==> src/rtl/mac_tx.sv <==
// rtl/mac_tx.sv - Ethernet MAC transmit stage: preamble/SFD, pad, CRC-32 FCS and IFG onto GMII
module mac_tx #(
  parameter int          PREAMBLE_LEN  = 7,
  parameter int          MIN_FRAME_LEN = 60,
  parameter int          MAX_FRAME_LEN = 1514,
  parameter int          IFG_CYCLES    = 12,
  parameter logic [15:0] TIMEOUT_MAX   = 16'hffff
) (
  input  logic       clk,
  input  logic       rstn,
  input  logic       mac_tx_req,
  output logic       mac_tx_ack,
  input  logic       mac_tx_ready,
  output logic       mac_data_req,
  input  logic [7:0] mac_tx_data_in,
  input  logic       mac_tx_end_in,
  output logic       mac_send_end,
  output logic       tx_trunc,
  output logic       gmii_tx_en,
  output logic [7:0] gmii_txd
);

  localparam logic [3:0] S_IDLE       = 4'd0;
  localparam logic [3:0] S_ACK        = 4'd1;
  localparam logic [3:0] S_WAIT_READY = 4'd2;
  localparam logic [3:0] S_PREAMBLE   = 4'd3;
  localparam logic [3:0] S_DATA       = 4'd4;
  localparam logic [3:0] S_PAD        = 4'd5;
  localparam logic [3:0] S_FCS        = 4'd6;
  localparam logic [3:0] S_IFG        = 4'd7;
  localparam logic [3:0] S_END        = 4'd8;

  localparam logic [10:0] PRE_L    = 11'(PREAMBLE_LEN);
  localparam logic [10:0] DREQ_L   = 11'(PREAMBLE_LEN - 2);
  localparam logic [10:0] MIN_L    = 11'(MIN_FRAME_LEN);
  localparam logic [10:0] MAX_L    = 11'(MAX_FRAME_LEN);
  localparam logic [10:0] IFG_L    = 11'(IFG_CYCLES - 1);
  localparam logic [15:0] TO_LAST  = 16'(TIMEOUT_MAX - 16'd1);

  logic [3:0]  state;
  logic [10:0] cnt;
  logic [10:0] cnt_inc;
  logic [15:0] to_cnt;
  logic [31:0] crc;
  logic        end_flag;
  logic [7:0]  fcs_byte;

  // Reflected CRC-32 (poly 0x04C11DB7), one byte per call.
  function automatic logic [31:0] crc_next(input logic [31:0] c, input logic [7:0] d);
    logic [31:0] r;
    r = c ^ {24'd0, d};
    for (int i = 0; i < 8; i++) begin
      r = r[0] ? ((r >> 1) ^ 32'hEDB88320) : (r >> 1);
    end
    return r;
  endfunction

  assign cnt_inc = cnt + 11'd1;

  always_comb begin
    fcs_byte = 8'h00;
    case (cnt[1:0])
      2'd0:    fcs_byte = ~crc[7:0];
      2'd1:    fcs_byte = ~crc[15:8];
      2'd2:    fcs_byte = ~crc[23:16];
      default: fcs_byte = ~crc[31:24];
    endcase
  end

  always_ff @(posedge clk) begin
    if (!rstn) begin
      state        <= S_IDLE;
      cnt          <= 11'd0;
      to_cnt       <= 16'd0;
      crc          <= 32'hFFFFFFFF;
      end_flag     <= 1'b0;
      mac_tx_ack   <= 1'b0;
      mac_data_req <= 1'b0;
      mac_send_end <= 1'b0;
      tx_trunc     <= 1'b0;
      gmii_tx_en   <= 1'b0;
      gmii_txd     <= 8'h00;
    end else begin
      mac_tx_ack   <= 1'b0;
      mac_data_req <= 1'b0;
      mac_send_end <= 1'b0;
      tx_trunc     <= 1'b0;
      gmii_tx_en   <= 1'b0;
      gmii_txd     <= 8'h00;
      to_cnt       <= 16'd0;
      case (state)
        S_IDLE: begin
          if (mac_tx_req) begin
            state      <= S_ACK;
            mac_tx_ack <= 1'b1;
          end
        end
        S_ACK: state <= S_WAIT_READY;
        S_WAIT_READY: begin
          to_cnt <= to_cnt + 16'd1;
          if (mac_tx_ready) begin
            state    <= S_PREAMBLE;
            cnt      <= 11'd0;
            crc      <= 32'hFFFFFFFF;
            end_flag <= 1'b0;
          end else if (to_cnt == TO_LAST) begin
            state <= S_IDLE;
          end
        end
        S_PREAMBLE: begin
          gmii_tx_en <= 1'b1;
          gmii_txd   <= (cnt == PRE_L) ? 8'hD5 : 8'h55;
          // A source end marker during preamble makes the first data byte the last.
          end_flag     <= end_flag | mac_tx_end_in;
          mac_data_req <= (cnt == DREQ_L);
          if (cnt == PRE_L) begin
            state <= S_DATA;
            cnt   <= 11'd0;
          end else begin
            cnt <= cnt_inc;
          end
        end
        S_DATA: begin
          gmii_tx_en <= 1'b1;
          gmii_txd   <= mac_tx_data_in;
          crc        <= crc_next(crc, mac_tx_data_in);
          cnt        <= cnt_inc;
          end_flag   <= mac_tx_end_in;
          if (end_flag || cnt_inc == MAX_L) begin
            tx_trunc <= !end_flag && (cnt_inc == MAX_L);
            if (cnt_inc < MIN_L) begin
              state <= S_PAD;
            end else begin
              state <= S_FCS;
              cnt   <= 11'd0;
            end
          end
        end
        S_PAD: begin
          gmii_tx_en <= 1'b1;
          crc        <= crc_next(crc, 8'h00);
          cnt        <= cnt_inc;
          if (cnt_inc == MIN_L) begin
            state <= S_FCS;
            cnt   <= 11'd0;
          end
        end
        S_FCS: begin
          gmii_tx_en <= 1'b1;
          gmii_txd   <= fcs_byte;
          cnt        <= cnt_inc;
          if (cnt[1:0] == 2'd3) begin
            state <= S_IFG;
            cnt   <= 11'd0;
          end
        end
        S_IFG: begin
          cnt <= cnt_inc;
          if (cnt == IFG_L) state <= S_END;
        end
        S_END: begin
          mac_send_end <= 1'b1;
          state        <= S_IDLE;
        end
        default: state <= S_IDLE;
      endcase
    end
  end

endmodule

==> config.mk <==
export PLATFORM = asap7
export DESIGN_NAME = mac_tx
export DESIGN_NICKNAME = d
export VERILOG_FILES = /design/src/rtl/mac_tx.sv
export SDC_FILE = /design/constraint.sdc
export NUM_CORES = 1
export LEC_CHECK = 0
export BUFFER_PORTS_ARGS = -buffer_cell BUFx3_ASAP7_75t_R
export CORE_AREA = 0.8 0.8 16.4 16.6
export CORNER = BC
export CTS_BUF_LIST = BUFx16f_ASAP7_75t_R
export CTS_CLUSTER_DIAMETER = 5
export CTS_CLUSTER_SIZE = 20
export DETAILED_ROUTE_END_ITERATION = 12
export DIE_AREA = 0 0 17.2 17.4
export RECOVER_POWER = 100
export SYNTH_ARGS = -nofsm -noshare
export SYNTH_HDL_FRONTEND = slang
export SYNTH_SLANG_ARGS = --single-unit
==> constraint.sdc <==
# times in ps, capacitances in fF
create_clock -name clk -period 265 [get_ports clk]
set_input_delay 13.25 -clock clk [delete_from_list [all_inputs] [get_ports clk]]
set_output_delay 13.25 -clock clk [all_outputs]
set_load 0.5 [all_outputs]
==> results.toml, run 1 <==
[synth]
yosys_warnings = 1
synth.distinct_cells = 35
synth_nets = 654
ys_ff_latch = 77
ys_async_sr_fraction_pct = 0
synth-seq-area-share_pct = 26.9
synthesis.area_um2 = 83.4
syn_avg_cell_area_um2 = 0.130
netlist_instances = 641
synthFlopType = "DFFHQNx1"

[setup_path]
endpoint_kind = "flop"
critPathLaunchType = "flop"
cp.arrival_ps = 285
critical_path_class = "reg -> reg"
cp.required_ps = 295
crit_path_max_fanout = 7

[drt]
drc = 0
top_layer = "M5"
wl_m2_um = 747
drtPass1Iterations = 4
num_vias = 5875
first_iter_violations = 185
wl_mm = 1.87
m3_length_um = 924
wl_per_cell_um = 2.35
avgViaCountPerCell = 7.38
dr_wl_m4_um = 151
antenna_left = 0

[floorplanning]
rows = 58
die_h_um = 17.4
start_util_pct = 34.2
die-area_um2 = 299
die_x_um = 17.2
pin_count = 26
core_area_um2 = 244

[timing]
maxSlewViolCount = 0
fin_crit_sh_pct = 96.1
hold_violations = 0
setup-violations-final = 0
period_minus_slack_ps = 255
finalSetupTns_ps = 0
slew_headroom_pct = 59.6
tightest_slew_ps = 129
fin_skew_ps = 4.15
setup_slack_ps = 10.3
fmax_ghz = 3.93
grt_setup_unrepaired = "false"

[finish]
n_fill_cell = 1130
diodes = 0
final_util_pct = 38.3
drive_above_1_share_pct = 46.3
area_delta_synth_final_pct = 11.7
final_nets = 688

[cts]
clock-root-buffer = "BUFx16f"
cts-htree-levels = 3
cts_made_buffers = 9
clk_latency_ps = 40
clkTransAtPathRegs_ps = 10
cts.sinks = 77
cts_tree = "done"
cts_max_path_buffers = 2
cts_resized = 0

[global_route]
grt_pass1_vias = 5472
track_usage_pct = 7.64
grt_max_degree = 47
grt_pass1_wl_mm = 2.89
grt-ovfl-total = 0

[power_and_ir_drop]
power.internal_mw = 1.18
p_seq_share_pct = 28.8
power_density_nw_per_um2 = 18200
power_frac_comb_pct = 36.8
clock_power_share_pct = 34.4
p_sw_mw = 0.517
switching_share_pct = 30.4
max-vdd-ir-drop_uv = 7150
power_leakage_nw = 70.1

[placed_design]
hpwl_mm = 1.40
place_ws_ps = 20.6
gp_congestion = 0.597
portBuffers = 25

[status]
status = "completed"

[job]
max_cap_viol_count = 0

[min_path]
worstHoldPathType = "in -> reg"
==> stage by stage <==
step	total power [mW]	hold WS [ps]	instances	cell area, um^2
3_3_place_gp	1.13	25.8	777	89.0
2_1_floorplan	1.04	13.3	641	83.4
3_5_place_dp	1.13	25.6	777	89.0
4_1_cts	1.71	2.04	796	93.5
5_1_grt	1.74	1.99	796	93.2
6_report	1.70	3.31	796	93.2
==> worst paths after layout <==
kind,from,to,slack [ps],depth (start not counted)
hold reg to reg,state[3],gmii_tx_en,40,1
setup / recovery,cnt[1],gmii_txd[7],10,7
setup reg to reg,cnt[1],gmii_txd[7],10,7
hold / removal,mac_tx_data_in[1],gmii_txd[1],3,3
==> worst max-delay path, cell delays in order, from the launching register on <==
cell and delay (ps):
DFFHQNx1 40, OR4x2 39, OR4x1 33, XOR2x2 29, AO21x1 25, AND3x1 35, AO221x1 22, OA211x2 20
==> power by group through the flow <==
stage / clock network (mW) / registers (mW) / logic (mW)
after global routing: 0.603 / 0.489 / 0.645
after detailed placement: 0 / 0.501 / 0.626
after CTS: 0.592 / 0.489 / 0.629
after floorplan: 0 / 0.497 / 0.545
final: 0.585 / 0.489 / 0.625
after global placement: 0 / 0.501 / 0.624
==> layout make-up <==
type | instances | area (um^2) | share of cell area [%]
inverters | 49 | 2.14 | 2.30
clock buffers | 10 | 3.21 | 3.44
repair buffers | 62 | 5.19 | 5.57
clock inverters | 6 | 1.04 | 1.11
flip-flops and latches | 77 | 22.5 | 24.1
well taps | 116 | 3.38 | 3.63
multi-input cells | 476 | 55.8 | 59.8
==> layer usage <==
metal / track usage, % / vias up
M2: 17.7 / 3251
M1: - / 2267
M3: 15.4 / 322
M5: 2.05 / 0
M7: 0 / -
M4: 1.98 / 35
M6: 0 / 0
==> registers in the layout, summed over array words and instances (netlist names) <==
name          count
cnt              11
crc              32
end_flag          1
gmii_tx_en        1
gmii_txd          8
mac_data_req      1
mac_send_end      1
mac_tx_ack        1
state             4
to_cnt           16
tx_trunc          1
==> cell usage after synthesis, types with 4 or more instances <==
cell      instances  area share [%]
AO32x1           13             1.8
BUFx2            34             3.0
XNOR2x2         103              20
AO22x1            5            0.79
AND2x2           39             4.1
AND3x1           32             3.4
OAI21x1           8             1.1
OR3x1            21             2.2
NAND2x1          57             6.0
OR2x2            15             1.6
OR4x1             9             1.1
AOI21x1           9             1.3
AO21x1           39             4.1
AO222x2          12             2.5
OA211x2          15             2.1
AO221x1           8             1.4
DFFHQNx1         77              27
AND4x1           10             1.2
INVx1            49             2.6
AOI22x1           4            0.70
XOR2x2           28             5.4
NOR2x1           12             1.3
OA21x2           21             2.6
==> cell usage in the layout (no fill, tap or decap) <==
master          n
XNOR2x2       103
DFFHQNx1       77
NAND2x1        57
INVx1          49
AO21x1         40
AND2x2         39
BUFx3          36
AND3x1         33
XOR2x2         28
BUFx2          24
OR3x1          21
OA21x2         21
OR2x2          15
OA211x2        15
AO32x1         13
NOR2x1         12
AO222x2        12
AND4x1         10
BUFx16f        10
OR4x1           9
AOI21x1         9
AO221x1         8
OAI21x1         8
AO22x1          5
AOI22x1         4
AND5x1          3
OAI22x1         2
NOR3x1          2
OA22x2          2
OR5x1           2
INVx3           2
BUFx6f          2
OR4x2           1
AND4x2          1
AOI221x1        1
INVx5           1
CKINVDCx6p67    1
CKINVDCx5p33    1
INVx6           1
==> cell families (layout without fill, tap and decap cells) <==
kind of cell,after synthesis,after routing,synth area share [%]
buffers and inverters,88,127,6.21
xor gates and xnor gates,131,131,25.2
AOI/OAI and AO/OA,140,140,19.4
DFF,77,77,26.9
and+or+nand+nor,205,205,22.3
==> repair_timing <==
item,in CTS,in global routing
setup buffers,0,0
endpoints found under the hold margin,2,0
hold buffers,3,0
Power figures use the tool's default switching activity.
==> run 2: changes to the inputs <==
--- a/config.mk
+++ b/config.mk
@@ -5,7 +5,6 @@
 export SDC_FILE = /design/constraint.sdc
 export NUM_CORES = 1
 export LEC_CHECK = 0
-export BUFFER_PORTS_ARGS = -buffer_cell BUFx3_ASAP7_75t_R
 export CORE_AREA = 0.8 0.8 16.4 16.6
 export CORNER = BC
 export CTS_BUF_LIST = BUFx16f_ASAP7_75t_R
@@ -13,7 +12,9 @@
 export CTS_CLUSTER_SIZE = 20
 export DETAILED_ROUTE_END_ITERATION = 12
 export DIE_AREA = 0 0 17.2 17.4
+export DONT_BUFFER_PORTS = 1
 export RECOVER_POWER = 100
+export REMOVE_ABC_BUFFERS = 1
 export SYNTH_ARGS = -nofsm -noshare
 export SYNTH_HDL_FRONTEND = slang
 export SYNTH_SLANG_ARGS = --single-unit
==> run 2 against run 1 <==
Fmax up 1.8%. Cell count down 2.5%. Utilization down 0.79 points. Sequential cell count unchanged. Non-clock buffer count down 19. Hold slack worse by 2.1 ps. Critical path type unchanged. Largest power group unchanged.
==> results.toml, run 2 (synthesis results as in run 1) <==
[setup_path]
critical_path_class = "reg -> reg"
crit_path_max_fanout = 7
critPathMaxStageDelay_ps = 40
critPathLaunchType = "flop"
cp-startpoint = "cnt[1]"
r2r-start = "cnt[1]"
crit-reg2reg-capture = "gmii_txd[7]"
reg2reg_slack_ps = 15
crit_path_end = "gmii_txd[7]"
cp.arrival_ps = 277
cp.required_ps = 292
worstPathCellList = "OR4x2 > OR4x1 > XOR2x2 > AO21x1 > AND3x2 > AO221x1 > OA211x2"
endpoint_kind = "flop"
crit_path_top_delay_cell = "OR4x2"
worstRegToRegCells = 7

[placed_design]
portBuffers = 0
place_ws_ps = 20.7
gp_congestion = 0.582
hpwl_mm = 1.37

[cts]
clkTransAtPathRegs_ps = 9
cts_resized = 0
cts_max_path_buffers = 2
clk_latency_ps = 38
cts_setup_buffers = 0
clock-root-buffer = "BUFx16f"
cts_made_buffers = 9
cts-htree-levels = 3
cts_tree = "done"
cts.sinks = 77

[global_route]
top_usage_layer = "M2"
grt-ovfl-total = 0
use_m2_pct = 17.7
grt_pass1_wl_mm = 2.89
grtUsagem4_pct = 1.83
track_usage_pct = 7.71
m3_usage_pct = 16.3
grt_max_degree = 50
grt_pass1_vias = 5327

[drt]
num_vias = 5925
drtPass1Iterations = 4
wl_per_cell_um = 2.48
avgViaCountPerCell = 7.64
antenna_left = 0
wl_mm = 1.93
drc = 0
first_iter_violations = 186

[timing]
setup_slack_ps = 14.8
fin_crit_sh_pct = 94.4
setup-violations-final = 0
grt_setup_unrepaired = "false"
fin_skew_ps = 3.50
period_minus_slack_ps = 250
finalSetupTns_ps = 0
slew_headroom_pct = 45.6
fmax_ghz = 4.00
hold_violations = 0
maxSlewViolCount = 0
tightest_slew_ps = 174

[finish]
final_util_pct = 37.5
final_nets = 669
area_delta_synth_final_pct = 9.39
largest_reg_flops = 32
mostFrequentLayoutCells = "103 x XNOR2x2, 77 x DFFHQNx1, 57 x NAND2x1"
drive_above_1_share_pct = 44.8
diodes = 0
n_fill_cell = 1082
reg_top3 = "crc (32), to_cnt (16), cnt (11)"
final_common_cell = "XNOR2x2"
regMostFlops = "crc"

[job]
max_cap_viol_count = 0

[power_and_ir_drop]
power_density_nw_per_um2 = 18500
clock_power_share_pct = 35.0
max-vdd-ir-drop_uv = 6440
p_sw_mw = 0.499
power_leakage_nw = 68.4
power.internal_mw = 1.19
switching_share_pct = 29.5
p_seq_share_pct = 28.6
p_total_mw = 1.69
power_frac_comb_pct = 36.5

[floorplanning]
die_h_um = 17.4
pin_count = 26
die-area_um2 = 299
rows = 58
start_util_pct = 34.2
die_x_um = 17.2
core_area_um2 = 244

[min_path]
worstHoldPathType = "in -> reg"

[status]
status = "completed"
==> run 2: changes by cell type in the layout (fill, tap and decap cells not counted), sizes merged <==
| cell | delta |
|---|---|
| INV | -1 |
| CKINVDC | -1 |
| BUF | -18 |
==> run 2: what timing repair did <==
| action | 4_1_cts | 5_1_grt |
|---|---|---|
| setup endpoints to repair | 0 | 0 |
| endpoints found under the hold margin | 51 | 0 |
| hold buffers | 17 | 0 |
==> run 2: power by group through the flow <==
stage	logic, mW	clock network (mW)	registers, mW
floorplan	0.498	0	0.522
global placement	0.601	0	0.496
detailed placement	0.602	0	0.496
CTS	0.616	0.596	0.484
global route	0.634	0.610	0.482
finish	0.616	0.591	0.483
==> run 2: layout make-up <==
| class | instances | area (um^2) | share of cell area [%] |
|---|---|---|---|
| sequential | 77 | 22.5 | 24.6 |
| inverter | 49 | 2.14 | 2.35 |
| timing repair buffer | 43 | 3.46 | 3.79 |
| clock buffer | 11 | 3.53 | 3.87 |
| tap | 116 | 3.38 | 3.71 |
| clock inverter | 4 | 0.510 | 0.559 |
| multi-input combinational | 476 | 55.8 | 61.1 |
==> run 2: worst min path at each step <==
stage	slack [ps]	cells after the start	to	from
6_report	1	3	end_flag	mac_tx_end_in
5_1_grt	0.1	3	end_flag	mac_tx_end_in
4_1_cts	0.7	3	end_flag	mac_tx_end_in
3_5_place_dp	12	1	crc[9]	rstn
3_3_place_gp	12	1	crc[9]	rstn
2_1_floorplan	9	1	crc[12]	rstn
==> run 2: per-stage QoR <==
stage / cells / hold slack (ps) / area [um^2]
after floorplan: 602 / 8.97 / 80.4
after global placement: 744 / 12.4 / 86.2
after detailed placement: 744 / 12.5 / 86.2
after CTS: 776 / 0.707 / 91.4
after global routing: 776 / 0.135 / 91.2
final: 776 / 1.18 / 91.2
==> run 2: worst max-delay path: cells and delay by family (launching register included) <==
| kind | cells | cell delay [ps] |
|---|---|---|
| and+or+nand+nor | 3 | 104 |
| DFF | 1 | 40 |
| xor gates and xnor gates | 1 | 29 |
| AOI/OAI and AO/OA | 3 | 65 |
==> run 2: layer usage <==
| layer | up-vias | wire length [um] |
|---|---|---|
| M3 | 382 | 967 |
| M4 | 42 | 178 |
| M1 | 2228 | - |
| M5 | 0 | 40 |
| M7 | - | 0 |
| M6 | 0 | 0 |
| M2 | 3273 | 741 |
==> run 3: changes to the inputs <==
--- a/config.mk
+++ b/config.mk
@@ -5,13 +5,13 @@
 export SDC_FILE = /design/constraint.sdc
 export NUM_CORES = 1
 export LEC_CHECK = 0
-export CORE_AREA = 0.8 0.8 16.4 16.6
+export CORE_AREA = 0.8 0.8 15.2 15.4
 export CORNER = BC
 export CTS_BUF_LIST = BUFx16f_ASAP7_75t_R
 export CTS_CLUSTER_DIAMETER = 5
 export CTS_CLUSTER_SIZE = 20
 export DETAILED_ROUTE_END_ITERATION = 12
-export DIE_AREA = 0 0 17.2 17.4
+export DIE_AREA = 0 0 16 16.2
 export DONT_BUFFER_PORTS = 1
 export RECOVER_POWER = 100
 export REMOVE_ABC_BUFFERS = 1
==> run 3 against run 2 <==
Non-clock buffer count did not move. Global-route usage rose by 1.3 points. Combinational power barely moved. Sequential cell count did not move. Hold slack got worse by 0.093 ps. Clock power fell by 7.1%. Final area fell by 0.72%. Fmax fell by 1.4%. Routed wire length rose by 0.10%. First-iteration DRC count fell by 0.54%. Clock skew barely moved. Largest cell class unchanged. Highest routed layer unchanged.
==> results.toml, run 3 (synthesis results as in run 1) <==
[status]
status = "completed"

[timing]
slew_headroom_pct = 42.1
fmax_ghz = 3.94
hold-worst-slack_ps = 1.08
finalSetupTns_ps = 0
setup-violations-final = 0
tightest_slew_ps = 185
setup_slack_ps = 11.2
grt_setup_unrepaired = "false"
hold_violations = 0
fin_skew_ps = 3.54
fin_crit_sh_pct = 95.8
maxSlewViolCount = 0
period_minus_slack_ps = 254

[cts]
cts_made_buffers = 9
clkTransAtPathRegs_ps = 9
clock-root-buffer = "BUFx16f"
cts_max_path_buffers = 2
clk_latency_ps = 39
cts_setup_buffers = 0
cts.sinks = 77
cts-htree-levels = 3
cts_tree = "done"

[drt]
num_vias = 5957
avgViaCountPerCell = 7.75
wl_mm = 1.93
drc = 0
wl_per_cell_um = 2.51
drtPass1Iterations = 5
first_iter_violations = 185
antenna_left = 0

[power_and_ir_drop]
power_density_nw_per_um2 = 18200
max-vdd-ir-drop_uv = 6550
power_leakage_nw = 68.1
p_total_mw = 1.65

[global_route]
grt_pass1_wl_mm = 2.93
grt_pass1_vias = 5344
grt-ovfl-total = 0
grt_max_degree = 50
track_usage_pct = 9.02

[finish]
fin_cells = 769
regMostFlops = "crc"
n_fill_cell = 1022
diodes = 0
reg_top3 = "crc (32), to_cnt (16), cnt (11)"
mostFrequentLayoutCells = "103 x XNOR2x2, 77 x DFFHQNx1, 57 x NAND2x1"
multi_input_area_um2 = 55.8
final_common_cell = "XNOR2x2"
final_nets = 669
final_area_um2 = 90.6
ff_latch_area_um2 = 22.5
final_util_pct = 43.3
area_delta_synth_final_pct = 8.60
drive_above_1_share_pct = 44.8
largest_reg_flops = 32

[setup_path]
crit-reg2reg-capture = "gmii_txd[7]"
endpoint_kind = "flop"
r2r-start = "cnt[1]"
critPathTopFamily = "simple AND/OR/NAND/NOR gates"
critPathLaunchType = "flop"
reg2reg_slack_ps = 11
cp_common_cell = "OR4x1"
worstPathCellList = "OR4x1 > OR4x1 > XOR2x2 > AO21x1 > AND3x2 > AO221x1 > OA211x2"
cp.arrival_ps = 283
critPathMaxStageDelay_ps = 41
crit_path_top_delay_cell = "OR4x1"
cp-startpoint = "cnt[1]"
worstRegToRegCells = 7
crit_path_max_fanout = 7
critical_path_class = "reg -> reg"
cp.depth = 7
cp.required_ps = 294
critPathBufInv = 0

[placed_design]
hpwl_mm = 1.35
placed_cell_area_um2 = 86.2
gp_congestion = 0.585
placedCellCount = 737
portBuffers = 0
place_ws_ps = 18.9

[floorplanning]
pin_count = 26
die-area_um2 = 259
start_util_pct = 39.8
rows = 54
die_x_um = 16
core_area_um2 = 209
die_h_um = 16.2

[job]
max_cap_viol_count = 0

[min_path]
hp-start = "mac_tx_end_in"
worstHoldPathType = "in -> reg"
whs_path_depth = 3
min_to = "end_flag"
[run 3: what timing repair did]
| item | 4_1_cts | 5_1_grt |
|---|---|---|
| resized for setup | 0 | 0 |
| hold buffers | 16 | 0 |
| endpoints found under the hold margin | 50 | 0 |
[run 3: final cells by class]
class,count,area share (%)
clock inverters,6,0.386
repair buffers,43,3.90
clock buffers,10,3.54
flip-flops and latches,77,24.8
inverters,49,2.37
well taps,108,3.48
multi-input cells,476,61.5
[run 3: tightest hold or removal path, cell delays in order]
cell and delay, ps:
BUFx2 10, AO32x1 12, AND2x2 13
[run 3: layer usage]
metal	routed length (um)	share of wire [%]	GRT usage, %	up-vias
M6	0	0	0	0
M1	-	-	-	2229
M3	934	48	18.0	374
M5	44	2.3	1.92	0
M4	170	8.8	2.37	48
M7	0	0	0	-
M2	781	40	21.5	3306
[run 3: how the worst max path moves through the flow]
stage	to	slack, ps
2_1_floorplan	gmii_txd[7]	-25
3_3_place_gp	gmii_txd[7]	23
3_5_place_dp	gmii_txd[7]	19
4_1_cts	gmii_txd[7]	21
5_1_grt	gmii_txd[7]	9
6_report	gmii_txd[7]	11
[run 3: power by group]
part / total (mW) / switching (mW) / internal, mW
Sequential: 0.485 / 0.0132 / 0.472
Clock: 0.549 / 0.201 / 0.348
Combinational: 0.615 / 0.275 / 0.340
